File: src/rtl/wm8731_pkg.sv
// Shared types and constants for the WM8731 audio clock generator.
// Optional MCLK output is enabled with WM8731_CLKGEN_MCLK_EN.
package wm8731_pkg;

    localparam logic MODE_I2S = 1'b1;
    localparam logic MODE_PCM = 1'b0;

    localparam int BITS_PER_FRAME_DEF = 64;
    localparam int BCLK_HALF_DEF      = 8;

    typedef enum logic [1:0] {
        ST_IDLE,
        ST_RUN,
        ST_DRAIN
    } clkgen_state_t;

    // LRCK level for bit slot b of a frame of bpf slots
    function automatic logic lrck_of(
        input int unsigned b,
        input logic        mode,
        input int unsigned bpf
    );
        if (mode == MODE_I2S)
            return (b >= bpf / 2);
        else
            return (b == 0);
    endfunction

endpackage

File: src/rtl/wm8731_clkdiv.sv
// Enable-gated toggle divider: level flips every HALF enabled cycles.
// Rise/fall strobes are high in the cycle before the level changes.
module wm8731_clkdiv #(
    parameter int HALF = 8
) (
    input  logic i_clk,
    input  logic i_rst,
    input  logic i_en,
    input  logic i_clr,
    output logic o_level,
    output logic o_rise,
    output logic o_fall
);

    localparam int CW = (HALF > 1) ? $clog2(HALF) : 1;
    localparam logic [CW-1:0] LAST = CW'(HALF - 1);

    logic [CW-1:0] cnt;
    logic          tick;

    assign tick   = i_en && (cnt == LAST);
    assign o_rise = tick & ~o_level;
    assign o_fall = tick & o_level;

    always_ff @(posedge i_clk) begin
        if (i_rst || i_clr) begin
            cnt     <= '0;
            o_level <= 1'b0;
        end else if (i_en) begin
            if (tick) begin
                cnt     <= '0;
                o_level <= ~o_level;
            end else begin
                cnt <= cnt + CW'(1);
            end
        end
    end

endmodule

File: src/rtl/wm8731_clkgen.sv
// Master-mode MCLK/BCLK/LRCK generator with frame-aligned start/stop.
// Define WM8731_CLKGEN_MCLK_EN to enable the free-running MCLK divider.
module wm8731_clkgen
    import wm8731_pkg::*;
#(
    parameter int BCLK_HALF      = BCLK_HALF_DEF,
    parameter int BITS_PER_FRAME = BITS_PER_FRAME_DEF,
    parameter int MCLK_DIV       = 4
) (
    input  logic                              i_clk,
    input  logic                              i_rst,
    input  logic                              i_en,
    input  logic                              i_mode,
    output logic                              o_mclk,
    output logic                              o_bclk,
    output logic                              o_lrck,
    output logic                              o_frame_start,
    output logic [$clog2(BITS_PER_FRAME)-1:0] o_bit_idx,
    output logic                              o_busy
);

    localparam int BW = $clog2(BITS_PER_FRAME);
    localparam logic [BW-1:0] LAST_BIT = BW'(BITS_PER_FRAME - 1);

    clkgen_state_t state_q, state_d;
    logic [BW-1:0] bit_q, bit_d;
    logic          mode_q, mode_d;
    logic          lrck_q, lrck_d;
    logic          fs_q, fs_d;
    logic          clr;
    logic          bclk_rise, bclk_fall;
    logic          unused_strobes;

    wm8731_clkdiv #(.HALF(BCLK_HALF)) u_bclk_div (
        .i_clk   (i_clk),
        .i_rst   (i_rst),
        .i_en    (state_q != ST_IDLE),
        .i_clr   (clr),
        .o_level (o_bclk),
        .o_rise  (bclk_rise),
        .o_fall  (bclk_fall)
    );

`ifdef WM8731_CLKGEN_MCLK_EN
    logic mclk_rise, mclk_fall;

    wm8731_clkdiv #(.HALF(MCLK_DIV / 2)) u_mclk_div (
        .i_clk   (i_clk),
        .i_rst   (i_rst),
        .i_en    (1'b1),
        .i_clr   (1'b0),
        .o_level (o_mclk),
        .o_rise  (mclk_rise),
        .o_fall  (mclk_fall)
    );

    assign unused_strobes = bclk_rise ^ mclk_rise ^ mclk_fall;
`else
    localparam int MCLK_HALF_UNUSED = MCLK_DIV / 2;

    assign o_mclk         = 1'b0;
    assign unused_strobes = bclk_rise;
`endif

    always_comb begin
        state_d = state_q;
        bit_d   = bit_q;
        mode_d  = mode_q;
        lrck_d  = lrck_q;
        fs_d    = 1'b0;
        clr     = 1'b0;
        unique case (state_q)
            ST_IDLE: begin
                clr    = 1'b1;
                bit_d  = '0;
                lrck_d = 1'b0;
                if (i_en) begin
                    state_d = ST_RUN;
                    mode_d  = i_mode;
                    fs_d    = 1'b1;
                    lrck_d  = lrck_of(0, i_mode, BITS_PER_FRAME);
                end
            end
            ST_RUN, ST_DRAIN: begin
                state_d = i_en ? ST_RUN : state_q;
                if (state_q == ST_RUN && !i_en)
                    state_d = ST_DRAIN;
                if (bclk_fall) begin
                    if (bit_q != LAST_BIT) begin
                        bit_d  = bit_q + BW'(1);
                        lrck_d = lrck_of(32'(bit_q) + 1, mode_q,
                                         BITS_PER_FRAME);
                    end else if (state_q == ST_DRAIN && !i_en) begin
                        // Stop at the frame boundary with both clocks low
                        state_d = ST_IDLE;
                        bit_d   = '0;
                        lrck_d  = 1'b0;
                        clr     = 1'b1;
                    end else begin
                        bit_d  = '0;
                        mode_d = i_mode;
                        fs_d   = 1'b1;
                        lrck_d = lrck_of(0, i_mode, BITS_PER_FRAME);
                    end
                end
            end
            default: begin
                state_d = ST_IDLE;
                clr     = 1'b1;
            end
        endcase
    end

    always_ff @(posedge i_clk) begin
        if (i_rst) begin
            state_q <= ST_IDLE;
            bit_q   <= '0;
            mode_q  <= MODE_I2S;
            lrck_q  <= 1'b0;
            fs_q    <= 1'b0;
        end else begin
            state_q <= state_d;
            bit_q   <= bit_d;
            mode_q  <= mode_d;
            lrck_q  <= lrck_d;
            fs_q    <= fs_d;
        end
    end

    assign o_lrck        = lrck_q;
    assign o_frame_start = fs_q;
    assign o_bit_idx     = bit_q;
    assign o_busy        = (state_q != ST_IDLE);

endmodule
File: config.mk
export PLATFORM = asap7
export DESIGN_NAME = wm8731_clkgen
export DESIGN_NICKNAME = d
export VERILOG_FILES = /design/src/rtl/wm8731_pkg.sv /design/src/rtl/wm8731_clkdiv.sv /design/src/rtl/wm8731_clkgen.sv
export SDC_FILE = /design/constraint.sdc
export NUM_CORES = 1
export LEC_CHECK = 0
export ABC_CLOCK_PERIOD_IN_PS = 690
export BUFFER_PORTS_ARGS = -buffer_cell BUFx2_ASAP7_75t_R
export CAP_MARGIN = 15
export CORE_MARGIN = 2.5
export CORE_UTILIZATION = 40
export CORNER = TC
export DETAILED_ROUTE_END_ITERATION = 8
export PLACE_DENSITY = 0.64
export SYNTH_ARGS = -nofsm -noshare
export SYNTH_HDL_FRONTEND = slang
export SYNTH_SLANG_ARGS = --single-unit
File: constraint.sdc
# times in ps, capacitances in fF
create_clock -name i_clk -period 690 [get_ports i_clk]
set_input_delay 103.5 -clock i_clk [delete_from_list [all_inputs] [get_ports i_clk]]
set_output_delay 103.5 -clock i_clk [all_outputs]
set_load 1 [all_outputs]
### After elaboration in Yosys (flattened, before gate mapping)

Cells that the tools add are included.
Widths: inputs -> output; s select.

| word-level totals | value |
|---|---|
| bits in latches | 0 |
| bits in registers | 15 |
| memories kept | 0 |
| logic and storage cells | 65 |
| RAM bits | 0 |
| ROM bits | 0 |

| cells by class | value |
|---|---|
| magnitude comparators | 1 |
| reduce and logical (&&, ||, !) cells | 13 |
| shift-type cells | 0 |
| divide/modulo/power cells | 0 |
| eq/ne operators | 8 |
| $mul | 0 |
| bitwise logic cells | 2 |
| muxes and demuxes | 31 |
| add/subtract/negate cells | 3 |

Operator list:

| kind | number |
|---|---|
| $logic_not 32->1 | 1 |
| $mux 1 | 18 |
| $mux 6 | 2 |
| $pmux 6 s2 | 1 |
| $mux 2 | 5 |
| $ne 2x2->1 const B | 4 |
| $add 6x1->7 const B | 1 |
| $ge 7x6->1 const B | 1 |
| $add 6x1->6 const B | 1 |
| $ne 6x6->1 const B | 1 |
| $pmux 1 s2 | 3 |
| $reduce_and 5->1 | 1 |
| $pmux 2 s2 | 1 |
| $reduce_and 2->1 | 2 |
| $reduce_bool 2->1 | 2 |
| $add 3x1->3 const B | 1 |
| $eq 3x3->1 const B | 1 |
| $logic_and 1x1->1 | 3 |
| $mux 3 | 1 |
| $eq 2x1->1 const B | 1 |
| $eq 2x2->1 const B | 1 |
| $logic_not 2->1 | 1 |
| $reduce_or 2->1 | 1 |
| $and 1x1->1 | 1 |
| 3 further kinds | 3 |

### Longest topological paths before layout

Gate-level depths: netlist of run 1.

| depth | value |
|---|---|
| depth in word-level cells | 7 |
| depth in mapped cells | 6 |

### By module

A second synthesis of run 1 with hierarchy kept.

| second synthesis, totals | value |
|---|---|
| cell total of the unflattened synthesis | 107 |
| area total of the unflattened synthesis | 13.297 sq um |

Modules (own cells, without submodules):

| module | instances | seq. area each (sq um) | area an instance (sq um) | cells each |
|---|---|---|---|---|
| wm8731_clkgen | 1 | 3.208 | 10.337 | 83 |
| wm8731_clkdiv | 1 | 1.166 | 2.960 | 24 |

### Worst setup path before layout of run 1

Ideal clock, no wire load.

| timing path | value |
|---|---|
| kind | reg-to-reg |
| start | register u_bclk_div.cnt[1] |
| end | register mode_q |
| slack | 450.5 ps |
| path buffers | 0 |
| arrival time | 233.8 ps |
| setup time | 5.7 ps |
| cell stages (with the launch flop) | 5 |
| path through | DFFHQNx1 > OR4x1 > MAJx3 > OR5x1 > OA21x2 |

| on the way | value |
|---|---|
| cells in the longest elaborated chain, start to end | 5 |

RTL lines:

| element | RTL line | text |
|---|---|---|
| start: declaration | wm8731_clkdiv.sv:18 | `logic [CW-1:0] cnt;` |
| start signal: assignment | wm8731_clkdiv.sv:34 | `cnt <= cnt + CW'(1);` |
| $eq 3x3->1 | wm8731_clkdiv.sv:21 | `assign tick = i_en && (cnt == LAST);` |
| $logic_and 1x1->1 | wm8731_clkdiv.sv:21 |  |
| $and 1x1->1 | wm8731_clkdiv.sv:23 | `assign o_fall = tick & o_level;` |
| $ne 2x2->1 (no source line) | -- |  |
| $reduce_and 5->1 (no source line) | -- |  |
| end signal: assignment | wm8731_clkgen.sv:124 | `mode_q <= mode_d;` |
| end: declaration | wm8731_clkgen.sv:27 | `logic mode_q, mode_d;` |

No other way between the ends.
A chain may end at the register's enable or synchronous reset.

### Worst setup path in the final report of run 1

| timing path | value |
|---|---|
| start | register state_q[0] |
| end | output o_busy |

| on the way | value |
|---|---|
| cells in the longest elaborated chain, start to end | 1 |

RTL lines:

| element | RTL line | text |
|---|---|---|
| start: declaration | wm8731_clkgen.sv:25 | `clkgen_state_t state_q, state_d;` |
| start signal: assignment | wm8731_clkgen.sv:122 | `state_q <= state_d;` |
| $reduce_bool 2->1 | wm8731_clkgen.sv:133 | `assign o_busy = (state_q != ST_IDLE);` |
| end: declaration | wm8731_clkgen.sv:19 | `output logic o_busy` |

No other way between the ends.

==> impl_metrics.toml, run 1 <==
[floorplanning]
die_y_microns = 10.5
rows = 19
io_pins = 15
start_util = 0.433
die_w_microns = 10.5
core_area_sq_um = 28.0
dieArea_sq_um = 110

[placed_design]
dpl_cell_area_sq_um = 13.6
dp_hpwl_microns = 168
port-buffer-count = 13
gp_congestion = 0.470
dp.cells = 141

[cts]
clk_pin_slew_worst_paths_ps = 27
cts_resized = 0
cts_tree = "built"
cts_sinks = 15
clk-insertion-delay-late_ps = 43
cts_buffers = 3
cts.path.max_buffers = 2
holdBufCountCts = 0
htreeDepth = 1
postCtsSetupRepairBufs = 0
cts_root_buf = "BUFx2"

[final_layout]
stdcell_count = 145
drive_gt1_frac = 0.346
final_nets = 112
area_growth_pct = 14.6
diodes = 0
fin_area_sq_um = 13.9

[setup_path]
reg2reg_depth = 4
cp-endpoint = "o_busy"
path_class = "reg2out"
worstSetupStartpoint = "state_q[0]"
cp.arrival_ps = 187
timing.rr.start = "o_bit_idx[2]"
crit_path_max_fanout = 8
rrSetupSlack_ps = 431
required_ps = 587
end_kind = "output pin"
reg2reg_to = "mode_q"
worstSetupStartpointType = "flop"

[drt]
wl_per_cell_microns = 1.44
detail-route-antenna-nets = 0
viasPerCell = 5.46
initialDrtViolationCount = 13
drc = 0
wl_m2_microns = 89
m4_length_microns = 14
wl_m3_microns = 94
wirelength_microns = 209
drt_first_pass_iters = 4
vias = 792

[synthesis]
ys_seq_elements = 15
synth_commonest_cells = "DFFHQNx1, INVx1, OAI21x1"
synth_warnings = 1
ys_seq_area_frac = 0.361
yosys.area.top_type = "DFFHQNx1"
synthCells = 96
async_flop_share = 0
synth_area_sq_um = 12.1
synth_cell_type_count = 25
yosysMostFrequentCell = "DFFHQNx1"
synthFlopType = "DFFHQNx1"
synth_top_area_frac = 0.361
synth_area_per_cell_sq_um = 0.126
ys_top_cells_by_area = "DFFHQNx1, OAI21x1, INVx1"
synth_nets = 100

[timing]
fin_tns_setup_ps = 0
max_freq_ghz = 3.45
finalHoldViolCount = 0
min_period_over_period = 0.421
setup_viol = 0
drv_slew = 0
finalCriticalPeriod_ps = 290
rsz0062_at_grt = "no"
finClkSkew_ps = 3.65
tightestPinTransition_ps = 76.4
slew_headroom = 0.761

[global_routing]
grt_pass1_wl_microns = 342
grt_usage = 0.0238
gr-total-overflow = 0
grt_max_degree = 12
grt_pass1_vias = 762

[min_path]
hp-class = "reg2reg"

[outcome]
status = "complete, no violations"

[power]
power-per-cell-area_nw_per_um2 = 3370
netSwitchingPower_mw = 0.0118
intPower_mw = 0.0349
vdd_drop_max_uv = 1580
swShare = 0.252
sequentialPowerShare = 0.580
clkPwrFrac = 0.295
power_frac_comb = 0.125
p_leak_nw = 11.6

[flow_run]
maxCapViolations = 0
[layout by cell type, fill, tap and decap left out, types with 4 or more instances in the layout]
cell type	n
OA211x2	5
OR5x1	4
BUFx2	17
AND2x2	5
AO21x1	4
INVx1	14
DFFHQNx1	15
OAI21x1	7
NAND2x1	5
OR4x1	4
AND3x1	6
[per-stage QoR]
stage               worst slack (ps)  total power, mW   util  hold WS [ps]
finish                           400           0.0467  0.496          63.2
global route                     391           0.0483  0.496          65.5
CTS                              397           0.0472  0.496          63.6
detailed placement               436           0.0341  0.485          64.6
global placement                 440           0.0341  0.485          63.3
floorplan                        451           0.0329      -          59.6
[routing by layer]
| metal | GRT usage | up-vias | share of wire |
|---|---|---|---|
| M2 | 0.0515 | 401 | 0.43 |
| M3 | 0.0413 | 32 | 0.45 |
| M5 | 0.00955 | 0 | 0.048 |
| M1 | - | 348 | - |
| M7 | 0 | - | 0 |
| M6 | 0 | 0 | 0 |
| M4 | 0.0149 | 11 | 0.067 |
[worst max-delay path, cell delays in order, from the launching register on]
cell and delay [ps]:
DFFHQNx1 79, NAND2x1 36, BUFx2 27
[state kept, by name, indices dropped and copies added (netlist names)]
name / cells
o_bit_idx: 6
u_bclk_div.cnt: 3
state_q: 2
o_lrck: 1
mode_q: 1
u_bclk_div.o_level: 1
o_frame_start: 1
[cell families after synthesis]
kind of cell	after synthesis	synth area share
and+or+nand+nor	35	0.281
DFF	15	0.361
xor gates and xnor gates	3	0.0398
other	1	0.00361
buffers and inverters	20	0.0988
AOI/OAI and AO/OA	21	0.204
adders and majority gates	1	0.0120
[power groups by stage]
stage | Sequential, mW | Combinational (mW) | Clock, mW
floorplan | 0.0278 | 0.00515 | 0
global placement | 0.0282 | 0.00589 | 0
detailed placement | 0.0282 | 0.00588 | 0
CTS | 0.0271 | 0.00589 | 0.0142
global route | 0.0271 | 0.00617 | 0.0150
finish | 0.0271 | 0.00584 | 0.0138
[cell type report]
type / count / area, sq um
clock buffer: 4 / 0.292
sequential: 15 / 4.37
tie: 1 / 0.0437
multi-input combinational: 60 / 6.49
inverter: 14 / 0.612
timing repair buffer: 13 / 0.948
fill: 154 / 14.1
tap: 38 / 1.11
[how the worst min path moves through the flow]
| stage | startpoint | endpoint | slack, ps | depth (start not counted) |
|---|---|---|---|---|
| after floorplan | o_bit_idx[4] | o_bit_idx[4] | 60 | 1 |
| after global placement | o_bit_idx[4] | o_bit_idx[4] | 63 | 1 |
| after detailed placement | o_bit_idx[4] | o_bit_idx[4] | 65 | 1 |
| after CTS | o_bit_idx[4] | o_bit_idx[4] | 64 | 1 |
| after global routing | o_bit_idx[4] | o_bit_idx[4] | 65 | 1 |
| final | o_bit_idx[4] | o_bit_idx[4] | 63 | 1 |
(Power assumes the default switching activity.)
==> inputs of run 2 (changes only) <==
- ABC_CLOCK_PERIOD_IN_PS: 690 -> 290
- clock period: 690 -> 290 ps (I/O delays scaled with it)
==> run 2 against run 1 <==
Compared with the run above: final area is 1.9% higher; wire length up 4.3%; setup slack worse by 360 ps; highest routed layer unchanged; count of clock-buffer cells in the layout unchanged; first-iteration DRC count increased by 46%; sequential share of layout area decreased by 0.59 points.
==> impl_metrics.toml, run 2 (same netlist as run 1, synthesis figures left out) <==
[outcome]
status = "complete, no violations"

[min_path]
hp-class = "in2reg"

[global_routing]
grt_usage = 0.0245
grt_pass1_wl_microns = 354
gr-total-overflow = 0
grt_max_degree = 12
grt_pass1_vias = 758

[setup_path]
cpPeakStageDelay_ps = 81
path_class = "reg2reg"
path_buf_inv = 0
required_ps = 321
crit_path_max_fanout = 8
cp_slowest_cell = "DFFHQNx1"
crit_chain = "AO21x1, OR5x1, OR4x1, OAI21x1"
end_kind = "flop"
worstSetupStartpointType = "flop"
crit_family = "simple AND/OR/NAND/NOR gates"
cp.arrival_ps = 279

[timing]
finalHoldViolCount = 0
max_freq_ghz = 4.03
slew_headroom = 0.764
fin_tns_setup_ps = 0
fin_ws_ps = 41.8
drv_slew = 0
rsz0062_at_grt = "no"
tightestPinTransition_ps = 75.4
finClkSkew_ps = 2.83
finalCriticalPeriod_ps = 248
setup_viol = 0
min_period_over_period = 0.856

[cts]
clk_pin_slew_worst_paths_ps = 27
cts_sinks = 15
cts_resized = 0
cts.path.max_buffers = 2
cts_root_buf = "BUFx2"
holdBufCountCts = 0
cts_tree = "built"
postCtsSetupRepairBufs = 0
cts_buffers = 3
htreeDepth = 1
clk-insertion-delay-late_ps = 43

[floorplanning]
die_y_microns = 10.5
io_pins = 15
die_w_microns = 10.5
rows = 19
core_area_sq_um = 28.0
dieArea_sq_um = 110
start_util = 0.433

[drt]
viasPerCell = 5.61
drc = 0
initialDrtViolationCount = 19
wl_m3_microns = 100
wl_m2_microns = 93
detail-route-antenna-nets = 0
wirelength_microns = 218
drt_first_pass_iters = 3
vias = 830
m4_length_microns = 13
wl_per_cell_microns = 1.47

[placed_design]
port-buffer-count = 13
gp_congestion = 0.466
place_ws_ps = 40.7
dp.cells = 144
dp_hpwl_microns = 176

[final_layout]
final_common_cell = "BUFx2"
final_cell_mix = "BUFx2, DFFHQNx1, INVx1"
area_growth_pct = 16.8
stdcell_count = 148
finish.utilization = 0.505
largest_reg_flops = 6
diodes = 0
final_nets = 115
drive_gt1_frac = 0.364

[flow_run]
maxCapViolations = 0

[power]
vdd_drop_max_uv = 3870
p_leak_nw = 12.2
power-per-cell-area_nw_per_um2 = 7920
p_total_mw = 0.112
[run 2: metal layers]
metal | GRT usage | part of all wire | vias up
M5 | 0.0103 | 0.050 | 0
M7 | 0 | 0 | -
M3 | 0.0440 | 0.46 | 37
M6 | 0 | 0 | 0
M1 | - | - | 354
M2 | 0.0543 | 0.43 | 426
M4 | 0.0113 | 0.060 | 13
[run 2: worst paths after layout]
kind	start	endpoint	slack [ps]	cells past startpoint
hold / removal	i_rst	o_bit_idx[5]	25	3
hold reg to reg	u_bclk_div.cnt[0]	u_bclk_div.cnt[0]	63	1
setup / recovery	state_q[1]	o_bit_idx[5]	42	4
setup reg to reg	state_q[1]	o_bit_idx[5]	42	4
[run 2: through the flow]
| step | hold slack, ps | area, sq um |
|---|---|---|
| 2_1_floorplan | 53.9 | 12.1 |
| 5_1_grt | 26.5 | 14.1 |
| 3_3_place_gp | 63.5 | 13.8 |
| 6_report | 24.7 | 14.1 |
| 3_5_place_dp | 63.6 | 13.8 |
| 4_1_cts | 24.6 | 14.1 |
[run 2: cell type report]
| cell class | instances | area (sq um) |
|---|---|---|
| multi-input combinational | 60 | 6.49 |
| tie | 1 | 0.0437 |
| sequential | 15 | 4.37 |
| inverter | 14 | 0.612 |
| clock buffer | 4 | 0.292 |
| tap | 38 | 1.11 |
| fill | 153 | 13.9 |
| timing repair buffer | 16 | 1.21 |
[run 2: worst register-to-register path, delay by kind of cell (launching register included)]
family / cells / stage delay [ps]
flops: 1 / 81
simple gates: 2 / 105
compound gates: 2 / 50
[run 2: power breakdown]
group | internal [mW] | switching, mW | leakage [nW] | total, mW
clock network | 0.0140 | 0.0195 | 0.273 | 0.0336
registers | 0.0626 | 0.00179 | 3.31 | 0.0644
logic | 0.00650 | 0.00744 | 8.62 | 0.0139
==> inputs of run 3 (changes only) <==
- CORE_ASPECT_RATIO: default -> 1.4
- PLACE_DENSITY: 0.64 -> default
- PLACE_DENSITY_LB_ADDON: default -> 0.15
==> run 3 against run 2 <==
Compared with the run above: setup slack got worse by 7.8 ps; register-to-register slack lost 8 ps; fmax down 3.0%; combinational power is 3% higher; cell count is 5.4% higher; sequential share of layout area fell by 0.78 points; clock skew rose by 0.20 ps; critical path depth is the same; count of clock-buffer cells in the layout did not move; flip-flop and latch count is the same; global-route usage increased by 0.099 points; critical endpoint is now mode_q; largest power group unchanged.
==> impl_metrics.toml, run 3 (same netlist as run 1, synthesis figures left out) <==
[min_path]
hp-class = "in2reg"

[drt]
viasPerCell = 5.42
vias = 845
drc = 0
m4_length_microns = 18
detail-route-antenna-nets = 0
wl_m2_microns = 82
wl_per_cell_microns = 1.46
wl_m3_microns = 113
initialDrtViolationCount = 6
drt_first_pass_iters = 2
wirelength_microns = 227

[power]
p_leak_nw = 12.4
vdd_drop_max_uv = 4030
power-per-cell-area_nw_per_um2 = 8520

[cts]
cts.path.max_buffers = 2
cts_buffers = 3
cts_resized = 0
htreeDepth = 1
cts_root_buf = "BUFx2"
cts_tree = "built"
clk_pin_slew_worst_paths_ps = 28
clk-insertion-delay-late_ps = 43
holdBufCountCts = 0
cts_sinks = 15
postCtsSetupRepairBufs = 0

[floorplanning]
start_util = 0.425
io_pins = 15
rows = 23
dieArea_sq_um = 111
core_area_sq_um = 28.5
die_y_microns = 11.5
die_w_microns = 9.65

[global_routing]
grt_max_degree = 12
grt_usage = 0.0255
grt_pass1_wl_microns = 361
grt_pass1_vias = 795
gr-total-overflow = 0

[timing]
finalHoldViolCount = 0
finClkSkew_ps = 3.03
holdWs_ps = 24.1
max_freq_ghz = 3.91
fin_tns_setup_ps = 0
rsz0062_at_grt = "no"
finalCriticalPeriod_ps = 256
drv_slew = 0
min_period_over_period = 0.883
tightestPinTransition_ps = 73.7
slew_headroom = 0.770
setup_viol = 0

[setup_path]
end_kind = "flop"
crit_path_max_fanout = 10
cpPeakStageDelay_ps = 71
required_ps = 332
rrSetupSlack_ps = 34
cp.arrival_ps = 298
path_buf_inv = 0
path_class = "reg2reg"
worstSetupStartpointType = "flop"
cp_slowest_cell = "DFFHQNx1"
crit_chain = "OR4x1, MAJx3, OR5x1, OA21x2"
crit_family = "simple AND/OR/NAND/NOR gates"

[final_layout]
drive_gt1_frac = 0.364
largest_reg_flops = 6
final_common_cell = "BUFx2"
final_nets = 115
multi_input_comb_area_sq_um = 6.49
ff_latch_area_sq_um = 4.37
fin_area_sq_um = 14.5
diodes = 0
n_fill_cell = 169
area_growth_pct = 19.8
final_cell_mix = "BUFx2, DFFHQNx1, INVx1"

[outcome]
status = "complete, no violations"

[flow_run]
maxCapViolations = 0

[placed_design]
port-buffer-count = 13
gp_congestion = 0.459
dp_hpwl_microns = 186
dpl_cell_area_sq_um = 14.1
==> run 3: cell types whose count changed in the layout (fill, tap and decap cells not counted) <==
cell / previous run / this run
BUFx10: 0 / 1
BUFx2: 17 / 16
==> run 3: through the flow <==
step,utilization,instances,setup WS [ps],power (mW)
finish,0.508,156,34.0,0.123
detailed placement,0.494,152,40.2,0.0813
global route,0.508,156,29.8,0.127
floorplan,-,96,50.5,0.0784
CTS,0.508,156,35.4,0.124
global placement,0.494,152,44.0,0.0812
==> run 3: worst reg2reg max path, delay by kind of cell (launching register included) <==
family | cells | stage delay [ps]
compound gates | 1 | 19
fa+ha+maj | 1 | 53
flops | 1 | 71
simple gates | 2 | 112
==> run 3: metal layers <==
| layer | vias up | track usage | share of wire |
|---|---|---|---|
| M7 | - | 0 | 0 |
| M6 | 0 | 0 | 0 |
| M5 | 0 | 0.0125 | 0.053 |
| M4 | 12 | 0.0143 | 0.079 |
| M3 | 34 | 0.0500 | 0.50 |
| M2 | 445 | 0.0478 | 0.36 |
| M1 | 354 | - | - |
==> run 3: power breakdown <==
| group | leakage (nW) | internal (mW) | switching, mW |
|---|---|---|---|
| combinational | 8.59 | 0.00666 | 0.00765 |
| clock | 0.512 | 0.0250 | 0.0199 |
| sequential | 3.31 | 0.0626 | 0.00166 |
| total | 12.4 | 0.0943 | 0.0292 |
==> run 3: final timing paths <==
| path | startpoint | endpoint | cells past startpoint |
|---|---|---|---|
| setup / recovery | u_bclk_div.cnt[1] | mode_q | 4 |
| hold / removal | i_rst | o_bit_idx[5] | 3 |
| setup reg to reg | u_bclk_div.cnt[1] | mode_q | 4 |
| hold reg to reg | o_bit_idx[4] | o_bit_idx[4] | 1 |
==> run 3: layout make-up <==
type	count	share of cell area
multi-input cells	60	0.448
flip-flops and latches	15	0.302
well taps	46	0.0926
repair buffers	16	0.0835
inverters	14	0.0423
clock buffers	4	0.0292
tie cells	1	0.00302
